==> src/rtl/motor_pkg.sv <==
// Shared state encodings, channel indices and target field positions
// for the two-channel motor ramp sequencer.
package motor_pkg;

   typedef logic [1:0] state_t;

   localparam state_t ST_IDLE  = 2'd0;
   localparam state_t ST_RUN   = 2'd1;
   localparam state_t ST_DWELL = 2'd2;
   localparam state_t ST_ESTOP = 2'd3;

   localparam int LEFT    = 0;
   localparam int RIGHT   = 1;
   localparam int DIR_BIT = 7;
   localparam int MAG_MSB = 6;

   function automatic logic is_active(input state_t s);
      return (s == ST_RUN) || (s == ST_DWELL);
   endfunction

endpackage

==> src/rtl/motor_ramp_chan.sv <==
// One motor channel: slew-limited duty ramp, dead-time dwell before a
// direction flip, and latched emergency stop.
//
// state    | meaning
// ---------+-------------------------------------------------------------
// ST_IDLE  | channel off, duty 0, waiting for chan_enable
// ST_RUN   | driving; duty slews toward target magnitude on each tick
// ST_DWELL | duty held at 0 for the dead time before dir may flip
// ST_ESTOP | latched stop; cleared only once chan_enable is seen low
module motor_ramp_chan
   import motor_pkg::*;
#(
   parameter int STEP           = 1,
   parameter int MAX_DUTY       = 100,
   parameter int DEADTIME_TICKS = 10
) (
   input  logic       hba_clk,
   input  logic       hba_reset,
   input  logic       tick,
   input  logic       estop,
   input  logic       chan_enable,
   input  logic [7:0] target,
   output logic       en,
   output logic       dir,
   output logic [6:0] duty,
   output logic       busy,
   output logic       estopped
);

   localparam int DW = $clog2(DEADTIME_TICKS + 1);
   localparam logic [6:0]    MAX7  = 7'(MAX_DUTY);
   localparam logic [6:0]    STEP7 = 7'(STEP);
   localparam logic [7:0]    STEP8 = 8'(STEP);
   localparam logic [DW-1:0] DEAD  = DW'(DEADTIME_TICKS);

   state_t        state_q, state_d;
   logic [6:0]    duty_q, duty_d;
   logic          dir_q, dir_d;
   logic [DW-1:0] dwell_q, dwell_d;
   logic [6:0]    mag;
   logic          tdir;
   logic [7:0]    gap_up, gap_dn;

   assign tdir = target[DIR_BIT];
   assign mag  = (target[MAG_MSB:0] > MAX7) ? MAX7 : target[MAG_MSB:0];

   // Differences are taken 8 bits wide so an under-range subtraction can't wrap
   assign gap_up = {1'b0, mag} - {1'b0, duty_q};
   assign gap_dn = {1'b0, duty_q} - {1'b0, mag};

   always_comb begin
      state_d = state_q;
      duty_d  = duty_q;
      dir_d   = dir_q;
      dwell_d = dwell_q;
      if (state_q == ST_ESTOP) begin
         if (!chan_enable) state_d = ST_IDLE;
      end else if (estop) begin
         state_d = ST_ESTOP;
         duty_d  = '0;
      end else begin
         case (state_q)
            ST_IDLE: begin
               duty_d = '0;
               if (chan_enable) begin
                  state_d = ST_RUN;
                  dir_d   = tdir;
               end
            end
            ST_RUN: begin
               if (!chan_enable) begin
                  state_d = ST_IDLE;
                  duty_d  = '0;
               end else if (tick) begin
                  if (tdir == dir_q) begin
                     if (duty_q < mag)
                        duty_d = (gap_up < STEP8) ? mag : duty_q + STEP7;
                     else if (duty_q > mag)
                        duty_d = (gap_dn < STEP8) ? mag : duty_q - STEP7;
                  end else if (duty_q != 7'd0) begin
                     duty_d = (duty_q < STEP7) ? 7'd0 : duty_q - STEP7;
                  end else begin
                     state_d = ST_DWELL;
                     dwell_d = DEAD;
                  end
               end
            end
            ST_DWELL: begin
               duty_d = '0;
               if (!chan_enable) begin
                  state_d = ST_IDLE;
               end else if (tdir == dir_q) begin
                  state_d = ST_RUN;
               end else if (tick) begin
                  dwell_d = dwell_q - DW'(1);
                  if (dwell_q == DW'(1)) begin
                     dir_d   = tdir;
                     state_d = ST_RUN;
                  end
               end
            end
            default: state_d = ST_IDLE;
         endcase
      end
   end

   always_ff @(posedge hba_clk or posedge hba_reset) begin
      if (hba_reset) begin
         state_q  <= ST_IDLE;
         duty_q   <= '0;
         dir_q    <= 1'b0;
         dwell_q  <= '0;
         en       <= 1'b0;
         busy     <= 1'b0;
         estopped <= 1'b0;
      end else begin
         state_q  <= state_d;
         duty_q   <= duty_d;
         dir_q    <= dir_d;
         dwell_q  <= dwell_d;
         en       <= is_active(state_d);
         busy     <= is_active(state_d) && ((duty_d != mag) || (dir_d != tdir));
         estopped <= (state_d == ST_ESTOP);
      end
   end

   assign duty = duty_q;
   assign dir  = dir_q;

endmodule

==> src/rtl/motor_ramp_ctrl.sv <==
// Two-channel motor slew/direction sequencer: shared ramp tick divider
// feeding one ramp channel per motor.
module motor_ramp_ctrl
   import motor_pkg::*;
#(
   parameter int CLK_FREQUENCY  = 60_000_000,
   parameter int RAMP_TICK_HZ   = 1_000,
   parameter int STEP           = 1,
   parameter int MAX_DUTY       = 100,
   parameter int DEADTIME_TICKS = 10
) (
   input  logic       hba_clk,
   input  logic       hba_reset,
   input  logic [1:0] chan_enable,
   input  logic [7:0] target_left,
   input  logic [7:0] target_right,
   input  logic       estop,
   output logic [1:0] en,
   output logic [1:0] dir,
   output logic [6:0] duty_left,
   output logic [6:0] duty_right,
   output logic [1:0] busy,
   output logic [1:0] estopped
);

   localparam int TICK_DIV = CLK_FREQUENCY / RAMP_TICK_HZ;
   localparam int TW       = $clog2(TICK_DIV);
   localparam logic [TW-1:0] TICK_LAST = TW'(TICK_DIV - 1);

   logic [TW-1:0] tick_cnt;
   logic          tick;

   assign tick = (tick_cnt == TICK_LAST);

   always_ff @(posedge hba_clk or posedge hba_reset) begin
      if (hba_reset)  tick_cnt <= '0;
      else if (tick)  tick_cnt <= '0;
      else            tick_cnt <= tick_cnt + TW'(1);
   end

   motor_ramp_chan #(
      .STEP(STEP), .MAX_DUTY(MAX_DUTY), .DEADTIME_TICKS(DEADTIME_TICKS)
   ) u_left (
      .hba_clk    (hba_clk),
      .hba_reset  (hba_reset),
      .tick       (tick),
      .estop      (estop),
      .chan_enable(chan_enable[LEFT]),
      .target     (target_left),
      .en         (en[LEFT]),
      .dir        (dir[LEFT]),
      .duty       (duty_left),
      .busy       (busy[LEFT]),
      .estopped   (estopped[LEFT])
   );

   motor_ramp_chan #(
      .STEP(STEP), .MAX_DUTY(MAX_DUTY), .DEADTIME_TICKS(DEADTIME_TICKS)
   ) u_right (
      .hba_clk    (hba_clk),
      .hba_reset  (hba_reset),
      .tick       (tick),
      .estop      (estop),
      .chan_enable(chan_enable[RIGHT]),
      .target     (target_right),
      .en         (en[RIGHT]),
      .dir        (dir[RIGHT]),
      .duty       (duty_right),
      .busy       (busy[RIGHT]),
      .estopped   (estopped[RIGHT])
   );

endmodule

==> config.mk <==
export PLATFORM = ihp-sg13g2
export DESIGN_NAME = motor_ramp_ctrl
export DESIGN_NICKNAME = d
export VERILOG_FILES = /design/src/rtl/motor_pkg.sv /design/src/rtl/motor_ramp_chan.sv /design/src/rtl/motor_ramp_ctrl.sv
export SDC_FILE = /design/constraint.sdc
export NUM_CORES = 1
export LEC_CHECK = 0
export BUFFER_PORTS_ARGS = -buffer_cell sg13g2_buf_2
export CAP_MARGIN = 20
export CORE_UTILIZATION = 60
export CTS_CLUSTER_SIZE = 5
export DETAILED_ROUTE_END_ITERATION = 8
export PLACE_DENSITY_LB_ADDON = 0.08
export SYNTH_ARGS = -nofsm -noshare
export SYNTH_HDL_FRONTEND = slang
export SYNTH_SLANG_ARGS = --single-unit
==> constraint.sdc <==
create_clock -name hba_clk -period 2.3 [get_ports hba_clk]
set_input_delay 0.345 -clock hba_clk [delete_from_list [all_inputs] [get_ports hba_clk]]
set_output_delay 0.345 -clock hba_clk [all_outputs]
set_load 0.05 [all_outputs]
### Word level (Yosys, flattened, before mapping)

Cells that the tools add are included.

* register bits after elaboration: 50
* input bits: 21
* output and inout port bits: 22
* logic and storage cells: 177

* add/subtract/negate cells: 11
* magnitude comparators: 12
* equality and inequality tests: 35
* mux-type cells: 85
* bitwise logic cells: 3
* reductions and logical operators: 16

Operators with widths (number)
* $mux W7: 24
* $mux W4: 14
* $mux W2: 24
* $lt A8 B1 Y1 const B: 4
* $sub A7 B7 Y8: 4
* $ne A2 B2 Y1 const B: 14
* $pmux W7 S2: 2
* $reduce_and A10 Y1: 2
* $add A16 B1 Y16 const B: 1
* $eq A16 B16 Y1 const B: 1
* $eq A2 B2 Y1 const B: 8
* $mux W16: 1
* $pmux W4 S2: 2
* $add A7 B1 Y7 const B: 2
* $gt A7 B7 Y1: 2
* $gt A7 B7 Y1 const B: 2
* $lt A7 B1 Y1 const B: 2
* $lt A7 B7 Y1: 2
* $mux W1: 14
* $ne A7 B7 Y1: 2
* $reduce_bool A7 Y1: 2
* $sub A7 B1 Y7 const B: 2
* $pmux W2 S3: 2
* $eq A2 B1 Y1 const B: 4
* 11 further kinds: 25

### Depth between registers and ports, before layout

Gate-level depths: netlist of run 1.

* depth in word-level cells: 16
* mapped depth: 14

### Modules after synthesis

From an unflattened synthesis of run 1, not the netlist that was laid out.

* cells, all modules: 691
* area, all modules: 8980.4 µm²

By module, submodules not included
* motor_ramp_chan: instances 2, cells an instance 311, area each 3817.0 µm², sequential area each 832.8 µm²
* motor_ramp_ctrl: instances 1, cells an instance 69, area each 1346.3 µm², sequential area each 783.8 µm²

### Worst setup path after synthesis of run 1

OpenSTA, ideal clock, no wires.

* path type: input-to-reg
* start point: input target_left[3]
* end point: register u_left.busy
* data arrival time: 1.780 ns
* required time: 2.174 ns
* setup slack: 0.394 ns
* cell stages on the path: 14
* buffers on the path: 4
* path through: buf_8 or2_1 buf_4 a21o_1 and4_1 buf_4 o21ai_1 and3_1 a21o_1 buf_1 mux2_1 and4_1 and4_1 a22oi_1

* word-level cells in the longest chain between the ends: 16
* elaborated cells between the ends (all ways): 21

RTL lines
* start: declaration: RTL line motor_ramp_ctrl.sv:15 `input logic [7:0] target_left,`
* $gt A7 B7 Y1: RTL line motor_ramp_chan.sv:45 `assign mag = (target[MAG_MSB:0] > MAX7) ? MAX7 : target[MAG_MSB:0];`
* $mux W7 (*): RTL line motor_ramp_chan.sv:45
* $sub A7 B7 Y8: RTL line motor_ramp_chan.sv:49 `assign gap_dn = {1'b0, duty_q} - {1'b0, mag};`
* $lt A8 B1 Y1: RTL line motor_ramp_chan.sv:79 `duty_d = (gap_dn < STEP8) ? mag : duty_q - STEP7;`
* $mux W7: RTL line motor_ramp_chan.sv:79
* $mux W7: RTL line motor_ramp_chan.sv:78 `else if (duty_q > mag)`
* $mux W7: RTL line motor_ramp_chan.sv:76 `if (duty_q < mag)`
* $mux W7: RTL line motor_ramp_chan.sv:75 `if (tdir == dir_q) begin`
* $mux W7: RTL line motor_ramp_chan.sv:74 `end else if (tick) begin`
* $mux W7: RTL line motor_ramp_chan.sv:71 `if (!chan_enable) begin`
* $pmux W7 S2: RTL line motor_ramp_chan.sv:62 `case (state_q)`
* $mux W7: RTL line motor_ramp_chan.sv:58 `end else if (estop) begin`
* $mux W7: RTL line motor_ramp_chan.sv:56 `if (state_q == ST_ESTOP) begin`
* $ne A7 B7 Y1 (*): RTL line motor_ramp_chan.sv:122 `busy <= is_active(state_d) && ((duty_d != mag) || (dir_d != tdir));`
* $logic_or A1 B1 Y1 (*): RTL line motor_ramp_chan.sv:122
* $logic_and A1 B1 Y1 (*): RTL line motor_ramp_chan.sv:122
* end signal: assignment: RTL line motor_ramp_chan.sv:122
* end: declaration: RTL line motor_ramp_chan.sv:26 `output logic busy,`

Every way passes the cells marked *; elsewhere a longest branch is shown, timed or not.
A chain may end at the register's enable or synchronous reset.

### Worst setup path in the final report of run 1

* start point: register u_right.duty_q[0], in the netlist u_right.duty[0]
* end point: register u_right.busy

* word-level cells in the longest chain between the ends: 14
* elaborated cells between the ends (all ways): 35

RTL lines
* start: declaration: RTL line motor_ramp_chan.sv:37 `logic [6:0] duty_q, duty_d;`
* start signal: assignment: RTL line motor_ramp_chan.sv:118 `duty_q <= duty_d;`
* $sub A7 B7 Y8: RTL line motor_ramp_chan.sv:49
* $lt A8 B1 Y1: RTL line motor_ramp_chan.sv:79
* $mux W7: RTL line motor_ramp_chan.sv:79
* $mux W7: RTL line motor_ramp_chan.sv:78
* $mux W7: RTL line motor_ramp_chan.sv:76
* $mux W7: RTL line motor_ramp_chan.sv:75
* $mux W7: RTL line motor_ramp_chan.sv:74
* $mux W7: RTL line motor_ramp_chan.sv:71
* $pmux W7 S2: RTL line motor_ramp_chan.sv:62
* $mux W7: RTL line motor_ramp_chan.sv:58
* $mux W7: RTL line motor_ramp_chan.sv:56
* $ne A7 B7 Y1: RTL line motor_ramp_chan.sv:122
* $logic_or A1 B1 Y1: RTL line motor_ramp_chan.sv:122
* $logic_and A1 B1 Y1 (*): RTL line motor_ramp_chan.sv:122
* end signal: assignment: RTL line motor_ramp_chan.sv:122
* end: declaration: RTL line motor_ramp_chan.sv:26

Marked as above.

==> results by group, run 1 <==
Status
  – Status: finished clean

Yosys
  – Area fraction in compound gates after synthesis: approximately 20%
  – Synthesized instance count: between 800 and 900
  – Sequential element share of the synthesized area: roughly 24%
  – Mapped Nets: about 800
  – Synthesized flop and latch total: 50
  – Main combinational cell family by area after synthesis: simple AND/OR/NAND/NOR gates
  – Cell variety after synth: 41
  – Dominant cells by area after synthesis: dfrbpq_1 (24%), o21ai_1 (6.0%), nand2_1 (5.1%), a21oi_1 (4.9%), nor2_1 (4.5%)
  – Xor/xnor share of the synthesized area: about 3.7%
  – Top_reg_cell synth: dfrbpq_1
  – Area leader, netlist: dfrbpq_1
  – Multiplexer share of the synthesized area: about 2.0%
  – Yosys warnings: 1
  – Syn avg cell area: about 13 sq um
  – Post-synthesis simple-gate area fraction: 37.64%
  – Synth Cell Area: approximately 10000 sq um
  – Post-synth top area share: 24.32%

Setup path
  – Worst r2r path cells: 11
  – Critical Path Start Type: flop
  – Worst-path fanout max: 8
  – WS Path Type: flop to flop
  – FF-to-FF End: u_right.busy
  – Kind of end point of the critical path: flop
  – Critical Path RT: about 2.4 ns
  – Worst EP arrival: around 2.3 ns
  – Reg2reg setup slack: roughly 0.14 ns
  – Worst r2r src: u_right.duty[0]

Worst hold path
  – Hold/Removal Path Class: flop to flop
  – Hold depth: 1
  – Worst hold start: tick_cnt[3]
  – Hold path endpoint: tick_cnt[3]

Die
  – CORE AREA: about 16000 sq um
  – # IOs: 43
  – Initial core utilization: a little over three fifths
  – Well Taps: 0
  – Die extent in y: approximately 160 microns
  – FP Rows: 33
  – Die Area: 27080 sq um
  – Width of the die: around 160 microns

Routing
  – DR DRC count: 0
  – DR WL/cell: roughly 26 microns
  – Routed vias/inst: ~7
  – Detailed-route wire length: 22.56 mm
  – Routed vias: ~6200
  – Starting DRC count in detailed routing: 602
  – ANT nets after route: 0
  – Detailed Routing Iterations Pass 1: 5

Placed design
  – Dpl cells: 845
  – Port Buffer Count: 42
  – Hpwl dp: approximately 18 mm
  – Gpl congestion: between 0.5 and 0.6

STA
  – Final worst path period share: between 90 and 100%
  – Hold Vio Cnt, Final: 0
  – RSZ-0062 raised after global routing: false
  – Finish-stage setup viols: 0
  – Max Freq: ~0.46 GHz
  – Max-fanout violation count: 0
  – Final Skew: 0.009263 ns
  – Clock period minus worst slack: 2.157 ns
  – Hold_ws: between 0.3 and 0.4 ns
  – Slew Limit Fails: 0
  – Slew headroom: 86.14%
  – Least-Margin Pin Slew: roughly 0.35 ns
  – Setup TNS: 0 ns

Power and ir drop
  – Total Power Consumption: roughly 0.0023 W
  – Pwr dens: ~230 nW/um^2
  – Static leakage: slightly below 400 nW
  – Worst vdd ir: between 5 and 6 mV

Global route
  – Pin count of the biggest net entering global routing: 9
  – First-pass GRT wire length: around 36 mm
  – GR Overflow Total: 0
  – Initial antenna violation count: 0
  – GRT Total Usage: a little under an eighth
  – Vias in the first global route: roughly 6000

Cells and area
  – N_diodes: 0
  – Fin cells: ~860
  – Fillers: roughly 940
  – Total Nets Final: 881
  – Share of cells above drive strength 1: between 10% and 20%
  – Final Util: a little under two thirds
  – Layout area overhead: 1.694%

Clocking
  – Post CTS Setup Buffer Count: 0
  – CTS Buffer Depth: 2
  – Clock-pin slew on the worst setup and hold paths: around 0.060 ns
  – Clock latency on the worst-skew pair: roughly 0.24 ns
  – TritonCTS clock tree: built
  – Post-CTS Resized: 0
  – Total clock buffers created by CTS: 9
  – Post-CTS Hold Buffers: 0
  – Htree depth: 3
  – Root Driver: buf_4
  – Sink Count: 50

Run
  – Max_cap viols: 0
-- cell families (layout without fill, tap and decap cells) --
| logic type | Yosys count | count (layout) |
|---|---|---|
| AND/OR/NAND/NOR | 401 | 401 |
| AO/OA/AOI/OAI | 190 | 190 |
| buffers and inverters | 125 | 186 |
| flip-flops | 50 | 50 |
| XOR/XNOR | 26 | 26 |
| multiplexers | 11 | 11 |
-- report_power, final --
group	internal, W	switching, W	total, W
clock network	0.000153	0.000210	0.000363
logic	0.000225	0.000452	0.000677
registers	0.00125	0.0000465	0.00130
-- area by class of cell --
| class | count | area (sq um) | area share, % |
|---|---|---|---|
| Clock buffer | 9 | 130.6 | 1.275 |
| Inverter | 39 | 225.0 | 2.197 |
| Sequential cell | 50 | 2449 | 23.91 |
| Timing Repair Buffer | 132 | 1045 | 10.20 |
| Multi-Input combinational cell | 628 | 6359 | 62.09 |
| Clock inverter | 6 | 32.66 | 0.3189 |
-- layer usage --
metal,routed length [microns],GRT usage [%]
Metal4,1143,0.2535
Metal3,10740,18.45
Metal5,5,0
Metal2,10670,27.51
-- how the worst max path moves through the flow --
stage,start,end,slack (ns)
detailed placement,target_right[6],u_right.busy,-0.02
floorplan,target_left[3],u_left.busy,0.39
CTS,u_right.duty[1],u_right.busy,0.19
global route,u_right.duty[0],u_right.busy,0.02
finish,u_right.duty[0],u_right.busy,0.14
global placement,target_right[6],u_right.busy,0.02
-- synthesized netlist by cell type, drive strengths merged (9+ instances only) --
cell    count
buf        86
nand2      75
o21ai      67
nor2       65
a21oi      59
dfrbpq     50
nand3      48
inv        39
nor3       34
a221oi     25
nand4      25
nand2b     24
and2       23
nor2b      23
a22oi      21
or2        19
xnor2      19
a21o       18
nor4       18
and4       13
or3        12
mux2       11
nand3b      9
-- critical path, stage by stage (launching register included) --
cell and delay, ns:
dfrbpq_1 0.28, buf_2 0.14, nor2b_1 0.08, nand2_1 0.16
a22oi_1 0.21, and4_1 0.28, nor4_1 0.08, a221oi_1 0.25
xor2_1 0.11, nor4_1 0.13, nand4_1 0.19, a21o_1 0.15
-- metrics by stage --
stage                     area [sq um]  setup WS (ns)
after floorplan                  10070         0.3940
after global placement           10050        0.02043
after detailed placement         10050       -0.02224
after CTS                        10210         0.1880
after global routing             10240        0.02087
final                            10240         0.1434
-- sequential cells by signal, summed over array words and instances, names as in the netlist --
register	count
u_right.busy	1
u_left.dwell_q	4
u_left.duty	7
u_left.estopped	1
u_left.busy	1
u_right.state_q	2
u_left.en	1
u_left.dir	1
u_left.state_q	2
u_right.dir	1
u_right.duty	7
u_right.dwell_q	4
tick_cnt	16
u_right.en	1
u_right.estopped	1
-- placed cells by master (no fill, tap or decap), types with 3 or more instances in the layout --
cell type / instances
a21oi_1: 54
nor4_1: 13
nor2b_1: 20
or2_1: 19
nor2_2: 3
and4_1: 13
nor2_1: 62
and2_1: 23
xnor2_1: 19
buf_4: 9
nand2_1: 71
dfrbpq_1: 50
o21ai_1: 67
xor2_1: 7
and3_1: 7
a21o_1: 17
nor4_2: 5
buf_2: 48
nor2b_2: 3
nand3b_1: 9
a21oi_2: 5
buf_1: 84
nor3_2: 4
nand4_1: 25
or3_1: 12
nor3_1: 30
a22oi_1: 21
nand2b_1: 23
inv_1: 40
a221oi_1: 25
nand3_1: 48
or4_1: 5
nand2_2: 4
inv_2: 4
mux2_1: 11
No activity file was read; power rests on OpenSTA's default activity.
==> run 2: changes to the inputs <==
--- a/config.mk
+++ b/config.mk
@@ -5,11 +5,11 @@
 export SDC_FILE = /design/constraint.sdc
 export NUM_CORES = 1
 export LEC_CHECK = 0
-export BUFFER_PORTS_ARGS = -buffer_cell sg13g2_buf_2
 export CAP_MARGIN = 20
 export CORE_UTILIZATION = 60
 export CTS_CLUSTER_SIZE = 5
 export DETAILED_ROUTE_END_ITERATION = 8
+export DONT_BUFFER_PORTS = 1
 export PLACE_DENSITY_LB_ADDON = 0.08
 export SYNTH_ARGS = -nofsm -noshare
 export SYNTH_HDL_FRONTEND = slang
==> run 2 against run 1 <==
Sequential cell count stayed put. Clock skew increased by 0.0013 ns. Via count shrank 5.0%. Register-to-register slack gained 0.05 ns. Critical endpoint is now u_left.busy. First-iteration DRC count down 14%. Design area shrank 5.4%. Critical path type unchanged. Setup slack better by 0.053 ns. Combinational power shrank 17%. Critical path depth unchanged.
==> results by group, run 2 (same netlist as run 1, synthesis figures left out) <==
Clocking
  – Post CTS Setup Buffer Count: 0 (unchanged)
  – CTS Buffer Depth: 2 (unchanged)
  – Post-CTS Hold Buffers: 0 (unchanged)
  – Total clock buffers created by CTS: 9 (unchanged)
  – Htree depth: 3 (unchanged)
  – TritonCTS clock tree: built
  – Clock latency on the worst-skew pair: 0.24 ns (about the same)
  – Post-CTS Resized: 0 (unchanged)
  – Clock-pin slew on the worst setup and hold paths: 0.06 ns (about the same)
  – Sink Count: 50 (unchanged)
  – Root Driver: buf_4

Setup path
  – FF-to-FF End: u_left.busy
  – Critical Path Start Type: flop
  – Critical Path RT: 2.42 ns (about the same)
  – Worst-path fanout max: 7 (-1)
  – Worst r2r path cells: 11 (unchanged)
  – Worst EP arrival: 2.23 ns (-0.06 ns)
  – Reg2reg setup slack: 0.20 ns (+0.05 ns)
  – WS Path Type: flop to flop
  – Worst r2r src: u_left.duty[4]
  – Kind of end point of the critical path: flop

Global route
  – GRT Total Usage: 10.95% (-0.37 points)
  – Initial antenna violation count: 0 (unchanged)
  – Vias in the first global route: 5715 (-3.2%)
  – First-pass GRT wire length: 35.11 mm (-3.5%)
  – GR Overflow Total: 0 (unchanged)
  – Pin count of the biggest net entering global routing: 15 (+6)

Worst hold path
  – Worst hold start: chan_enable[0]
  – Hold depth: 2 (+1)
  – Hold path endpoint: u_left.state_q[0]
  – Hold/Removal Path Class: input pin to flop

Routing
  – Detailed Routing Iterations Pass 1: 5 (unchanged)
  – DR WL/cell: 26.76 microns (+2.5%)
  – Starting DRC count in detailed routing: 518 (-14%)
  – Detailed-route wire length: 21.38 mm (-5.2%)
  – ANT nets after route: 0 (unchanged)
  – Routed vias/inst: 7.318 (+2.7%)
  – Routed vias: 5847 (-5.0%)
  – DR DRC count: 0 (unchanged)

STA
  – Max Freq: 0.4754 GHz (+2.5%)
  – Setup TNS: 0 ns (unchanged)
  – Slew Limit Fails: 0 (unchanged)
  – RSZ-0062 raised after global routing: false
  – Finish-stage setup viols: 0 (unchanged)
  – Max-fanout violation count: 0 (unchanged)
  – Least-Margin Pin Slew: 0.4035 ns (+0.05611 ns)
  – Clock period minus worst slack: 2.103 ns (-0.05321 ns)
  – Slew headroom: 83.91% (-2.2 points)
  – Hold Vio Cnt, Final: 0 (unchanged)
  – Final worst path period share: 91.45% (-2.3 points)
  – Final Skew: 0.01057 ns (+0.001302 ns)

Placed design
  – Port Buffer Count: 0 (-100%)
  – Gpl congestion: 0.5491 (+3.4%)
  – Hpwl dp: 17.29 mm (-4.5%)

Cells and area
  – Share of cells above drive strength 1: 5.382% (-4.9 points)
  – Layout area overhead: -3.819%
  – Total Nets Final: 816 (-7.4%)
  – Biggest register: tick_cnt
  – Final Util: 60.14% (-3.4 points)
  – Most frequent cells in the layout: nand2_1 (71), o21ai_1 (67), buf_1 (65)
  – Max FFs per register: 16 (unchanged)
  – Fillers: 930 (-0.53%)
  – N_diodes: 0 (unchanged)
  – Most common cell after layout, fill and taps aside: nand2_1

Die
  – # IOs: 43 (unchanged)
  – Width of the die: 164.6 microns (unchanged)
  – FP Rows: 33 (unchanged)
  – Die extent in y: 164.6 microns (unchanged)
  – Well Taps: 0 (unchanged)
  – Die Area: 27080 sq um (unchanged)
  – Initial core utilization: 62.53% (unchanged)
  – CORE AREA: 16110 sq um (unchanged)

Run
  – Max_cap viols: 0 (unchanged)

Status
  – Status: finished clean

Power and ir drop
  – Worst vdd ir: 2.828 mV (-45%)
  – Static leakage: 430.0 nW (+8.4%)
  – Pwr dens: 233.3 nW/um^2 (+2.2%)
-- run 2: per-stage QoR --
| step | hold WS [ns] | power, W | setup slack (ns) | std cells | cell area [sq um] |
|---|---|---|---|---|---|
| finish | 0.2238 | 0.002260 | 0.1966 | 799 | 9687 |
| global route | 0.1962 | 0.002365 | 0.01914 | 799 | 9687 |
| CTS | 0.2060 | 0.002260 | 0.2236 | 799 | 9687 |
| detailed placement | 0.2777 | 0.001906 | 0.1644 | 784 | 9524 |
| global placement | 0.2739 | 0.001898 | 0.2190 | 784 | 9524 |
| floorplan | 0.2606 | 0.001845 | 0.3940 | 803 | 10070 |
-- run 2: layout make-up --
cell class / instances / area, sq um / area share [%]
Multi-Input combinational cell: 628 / 6359 / 65.65
Sequential cell: 50 / 2449 / 25.29
Timing Repair Buffer: 67 / 489.9 / 5.057
Inverter: 39 / 225.0 / 2.323
Clock buffer: 9 / 130.6 / 1.349
Clock inverter: 6 / 32.66 / 0.3371
-- run 2: worst max path at each step --
stage / start / endpoint / slack, ns
final: u_left.duty[4] / u_left.busy / 0.20
after global routing: u_left.duty[5] / u_left.busy / 0.02
after CTS: u_left.duty[5] / u_left.busy / 0.22
after detailed placement: target_left[6] / u_left.busy / 0.16
after global placement: target_left[6] / u_left.busy / 0.22
after floorplan: target_left[3] / u_left.busy / 0.39
-- run 2: layer usage --
layer   routed length, microns  share of wire [%]  GRT usage [%]  vias up
Metal1                       -                  -              -     2850
Metal2                    9610                 45          25.33     2705
Metal3                   10500                 49          18.70      286
Metal4                    1266                5.9         0.4394        6
Metal5                       8              0.037              0        -
-- run 2: worst max-delay path, stage by stage, from the launching register on --
cell	delay (ns)
dfrbpq_1	0.29
buf_1	0.16
inv_1	0.13
a21oi_1	0.17
nor3_1	0.12
nor2_1	0.16
nand2_1	0.14
a221oi_1	0.28
mux2_1	0.16
and4_1	0.14
and4_1	0.17
a22oi_1	0.06
-- run 2: power by group --
group / total (W) / internal [W] / switching, W
Combinational: 0.000561 / 0.000188 / 0.000373
Clock: 0.000359 / 0.000152 / 0.000207
Sequential: 0.00134 / 0.00125 / 0.0000863
==> run 3: changes to the inputs <==
==> constraint.sdc (replaced) <==
create_clock -name hba_clk -period 2.6 [get_ports hba_clk]
set_input_delay 0.39 -clock hba_clk [delete_from_list [all_inputs] [get_ports hba_clk]]
set_output_delay 0.39 -clock hba_clk [all_outputs]
set_load 0.05 [all_outputs]
==> run 3 against run 2 <==
Clock power decreased by 14%. Die area unchanged. First-iteration DRC count increased by 14%. Critical path type unchanged. Highest routed layer unchanged.
==> results by group, run 3 (same netlist as run 1, synthesis figures left out) <==
Setup path
  – Worst-path fanout max: 6 (-1)
  – Critical Path Start Type: flop
  – CP max stage delay: 0.34 ns (+0.05 ns)
  – Critical Path RT: 2.71 ns (+0.29 ns)
  – Kind of end point of the critical path: flop
  – CP cell instances: nand4_1 > or3_1 > o21ai_1 > and2_1 > o21ai_1 > a221oi_1 > a21o_1 > nand3_1 > mux2_1 > a22oi_1
  – Critical path's most frequent cell: o21ai_1
  – Worst EP arrival: 2.45 ns (+0.22 ns)
  – Worst path slowest cell: a221oi_1
  – CP Buf/Inv Count: 0 (-2)
  – WS Path Type: flop to flop
  – Dominant delay contributor by cell family on the critical path: compound AO/OA/AOI/OAI gates

STA
  – RSZ-0062 raised after global routing: false
  – Hold Vio Cnt, Final: 0 (unchanged)
  – Slew headroom: 81.74% (-2.2 points)
  – Least-Margin Pin Slew: 0.4578 ns (+0.05423 ns)
  – Setup TNS: 0 ns (unchanged)
  – Max-fanout violation count: 0 (unchanged)
  – Final Skew: 0.01197 ns (+0.001404 ns)
  – Finish-stage setup viols: 0 (unchanged)
  – Max Freq: 0.4284 GHz (-9.9%)
  – Final worst path period share: 89.77% (-1.7 points)
  – Clock period minus worst slack: 2.334 ns (+0.2307 ns)
  – Slew Limit Fails: 0 (unchanged)
  – Final WS setup: 0.2659 ns (+0.06934 ns)

Routing
  – ANT nets after route: 0 (unchanged)
  – Detailed-route wire length: 21.76 mm (+1.8%)
  – DR WL/cell: 27.68 microns (+3.4%)
  – Routed vias: 5847 (unchanged)
  – Detailed Routing Iterations Pass 1: 5 (unchanged)
  – Routed vias/inst: 7.439 (+1.7%)
  – Starting DRC count in detailed routing: 592 (+14%)
  – DR DRC count: 0 (unchanged)

Global route
  – GRT Total Usage: 10.86% (-0.093 points)
  – Initial antenna violation count: 0 (unchanged)
  – Gr busiest metal: Metal2
  – Pin count of the biggest net entering global routing: 15 (unchanged)
  – Metal2 Use GR: 25.69% (+0.35 points)
  – GRT Metal3 Usage: 18.40% (-0.30 points)
  – GR Overflow Total: 0 (unchanged)
  – Routing usage on Metal4: 0.05070% (-0.39 points)
  – First-pass GRT wire length: 34.66 mm (-1.3%)
  – Vias in the first global route: 5564 (-2.6%)

Die
  – Width of the die: 164.6 microns (unchanged)
  – Die extent in y: 164.6 microns (unchanged)
  – FP Rows: 33 (unchanged)
  – Die Area: 27080 sq um (unchanged)
  – Well Taps: 0 (unchanged)
  – CORE AREA: 16110 sq um (unchanged)
  – Initial core utilization: 62.53% (unchanged)
  – # IOs: 43 (unchanged)

Placed design
  – Hpwl dp: 17.49 mm (+1.2%)
  – Post-place setup slack: 0.3314 ns (+0.1670 ns)
  – Port Buffer Count: 0 (unchanged)
  – Gpl congestion: 0.5507 (+0.29%)

Clocking
  – Sink Count: 50 (unchanged)
  – Post-CTS Hold Buffers: 0 (unchanged)
  – Total clock buffers created by CTS: 9 (unchanged)
  – Root Driver: buf_4
  – Clock latency on the worst-skew pair: 0.24 ns (about the same)
  – Post-CTS Resized: 0 (unchanged)
  – TritonCTS clock tree: built
  – Clock-pin slew on the worst setup and hold paths: 0.06 ns (about the same)
  – Post CTS Setup Buffer Count: 0 (unchanged)
  – CTS Buffer Depth: 2 (unchanged)
  – Htree depth: 3 (unchanged)

Cells and area
  – Total Nets Final: 803 (-1.6%)
  – Most frequent cells in the layout: nand2_1 (71), o21ai_1 (67), nor2_1 (62)
  – Layout area overhead: -4.738%
  – Max FFs per register: 16 (unchanged)
  – Biggest register: tick_cnt
  – N_diodes: 0 (unchanged)
  – Most common cell after layout, fill and taps aside: nand2_1
  – Share of cells above drive strength 1: 5.598% (+0.22 points)

Worst hold path
  – Hold/Removal Path Class: input pin to flop

Power and ir drop
  – Worst vdd ir: 2.482 mV (-12%)
  – Pwr dens: 207.7 nW/um^2 (-11%)
  – Static leakage: 433.8 nW (+0.89%)

Status
  – Status: finished clean

Run
  – Max_cap viols: 0 (unchanged)
run 3: cell count changes in the layout (fill, tap and decap cells not counted), sizes merged:
| cell | previous run | this run |
|---|---|---|
| buf | 76 | 63 |
run 3: cell type report:
cell class	count	area, sq um
clock buffer	9	130.6
timing repair buffer	54	397.4
multi-input combinational	628	6359
clock inverter	6	32.66
inverter	39	225.0
sequential	50	2449
fill	948	6512
run 3: worst paths after layout:
| kind | startpoint | endpoint | slack [ns] | depth (start not counted) |
|---|---|---|---|---|
| worst max-delay path | tick_cnt[0] | u_left.busy | 0.27 | 10 |
| worst min-delay path | chan_enable[0] | u_left.state_q[0] | 0.27 | 2 |
| worst max register to register | tick_cnt[0] | u_left.busy | 0.27 | 10 |
| worst min register to register | tick_cnt[3] | tick_cnt[3] | 0.30 | 1 |
| max in group asynchronous | hba_reset | u_right.duty[4] | 1.55 | 4 |
| min in group asynchronous | hba_reset | u_right.dwell_q[2] | 0.41 | 1 |
run 3: power breakdown:
group	internal [W]	switching, W	total (W)
clock network	0.000135	0.000175	0.000310
registers	0.00111	0.000104	0.00121
logic	0.000161	0.000308	0.000469
total	0.00141	0.000587	0.00199
run 3: metal layers:
| layer | routed length [microns] | up-vias | share of wire (%) |
|---|---|---|---|
| Metal2 | 10010 | 2736 | 46 |
| Metal5 | 49 | - | 0.23 |
| Metal1 | - | 2814 | - |
| Metal4 | 1204 | 6 | 5.5 |
| Metal3 | 10500 | 291 | 48 |
run 3: metrics by stage:
step	utilization (%)	hold WS, ns	instances	area [sq um]	power, W
CTS	59.57	0.2602	786	9595	0.001985
detailed placement	58.56	0.2833	771	9431	0.001683
global route	59.57	0.2427	786	9595	0.002072
floorplan	-	0.2606	803	10070	0.001632
finish	59.57	0.2677	786	9595	0.001993
global placement	58.56	0.2742	771	9431	0.001670
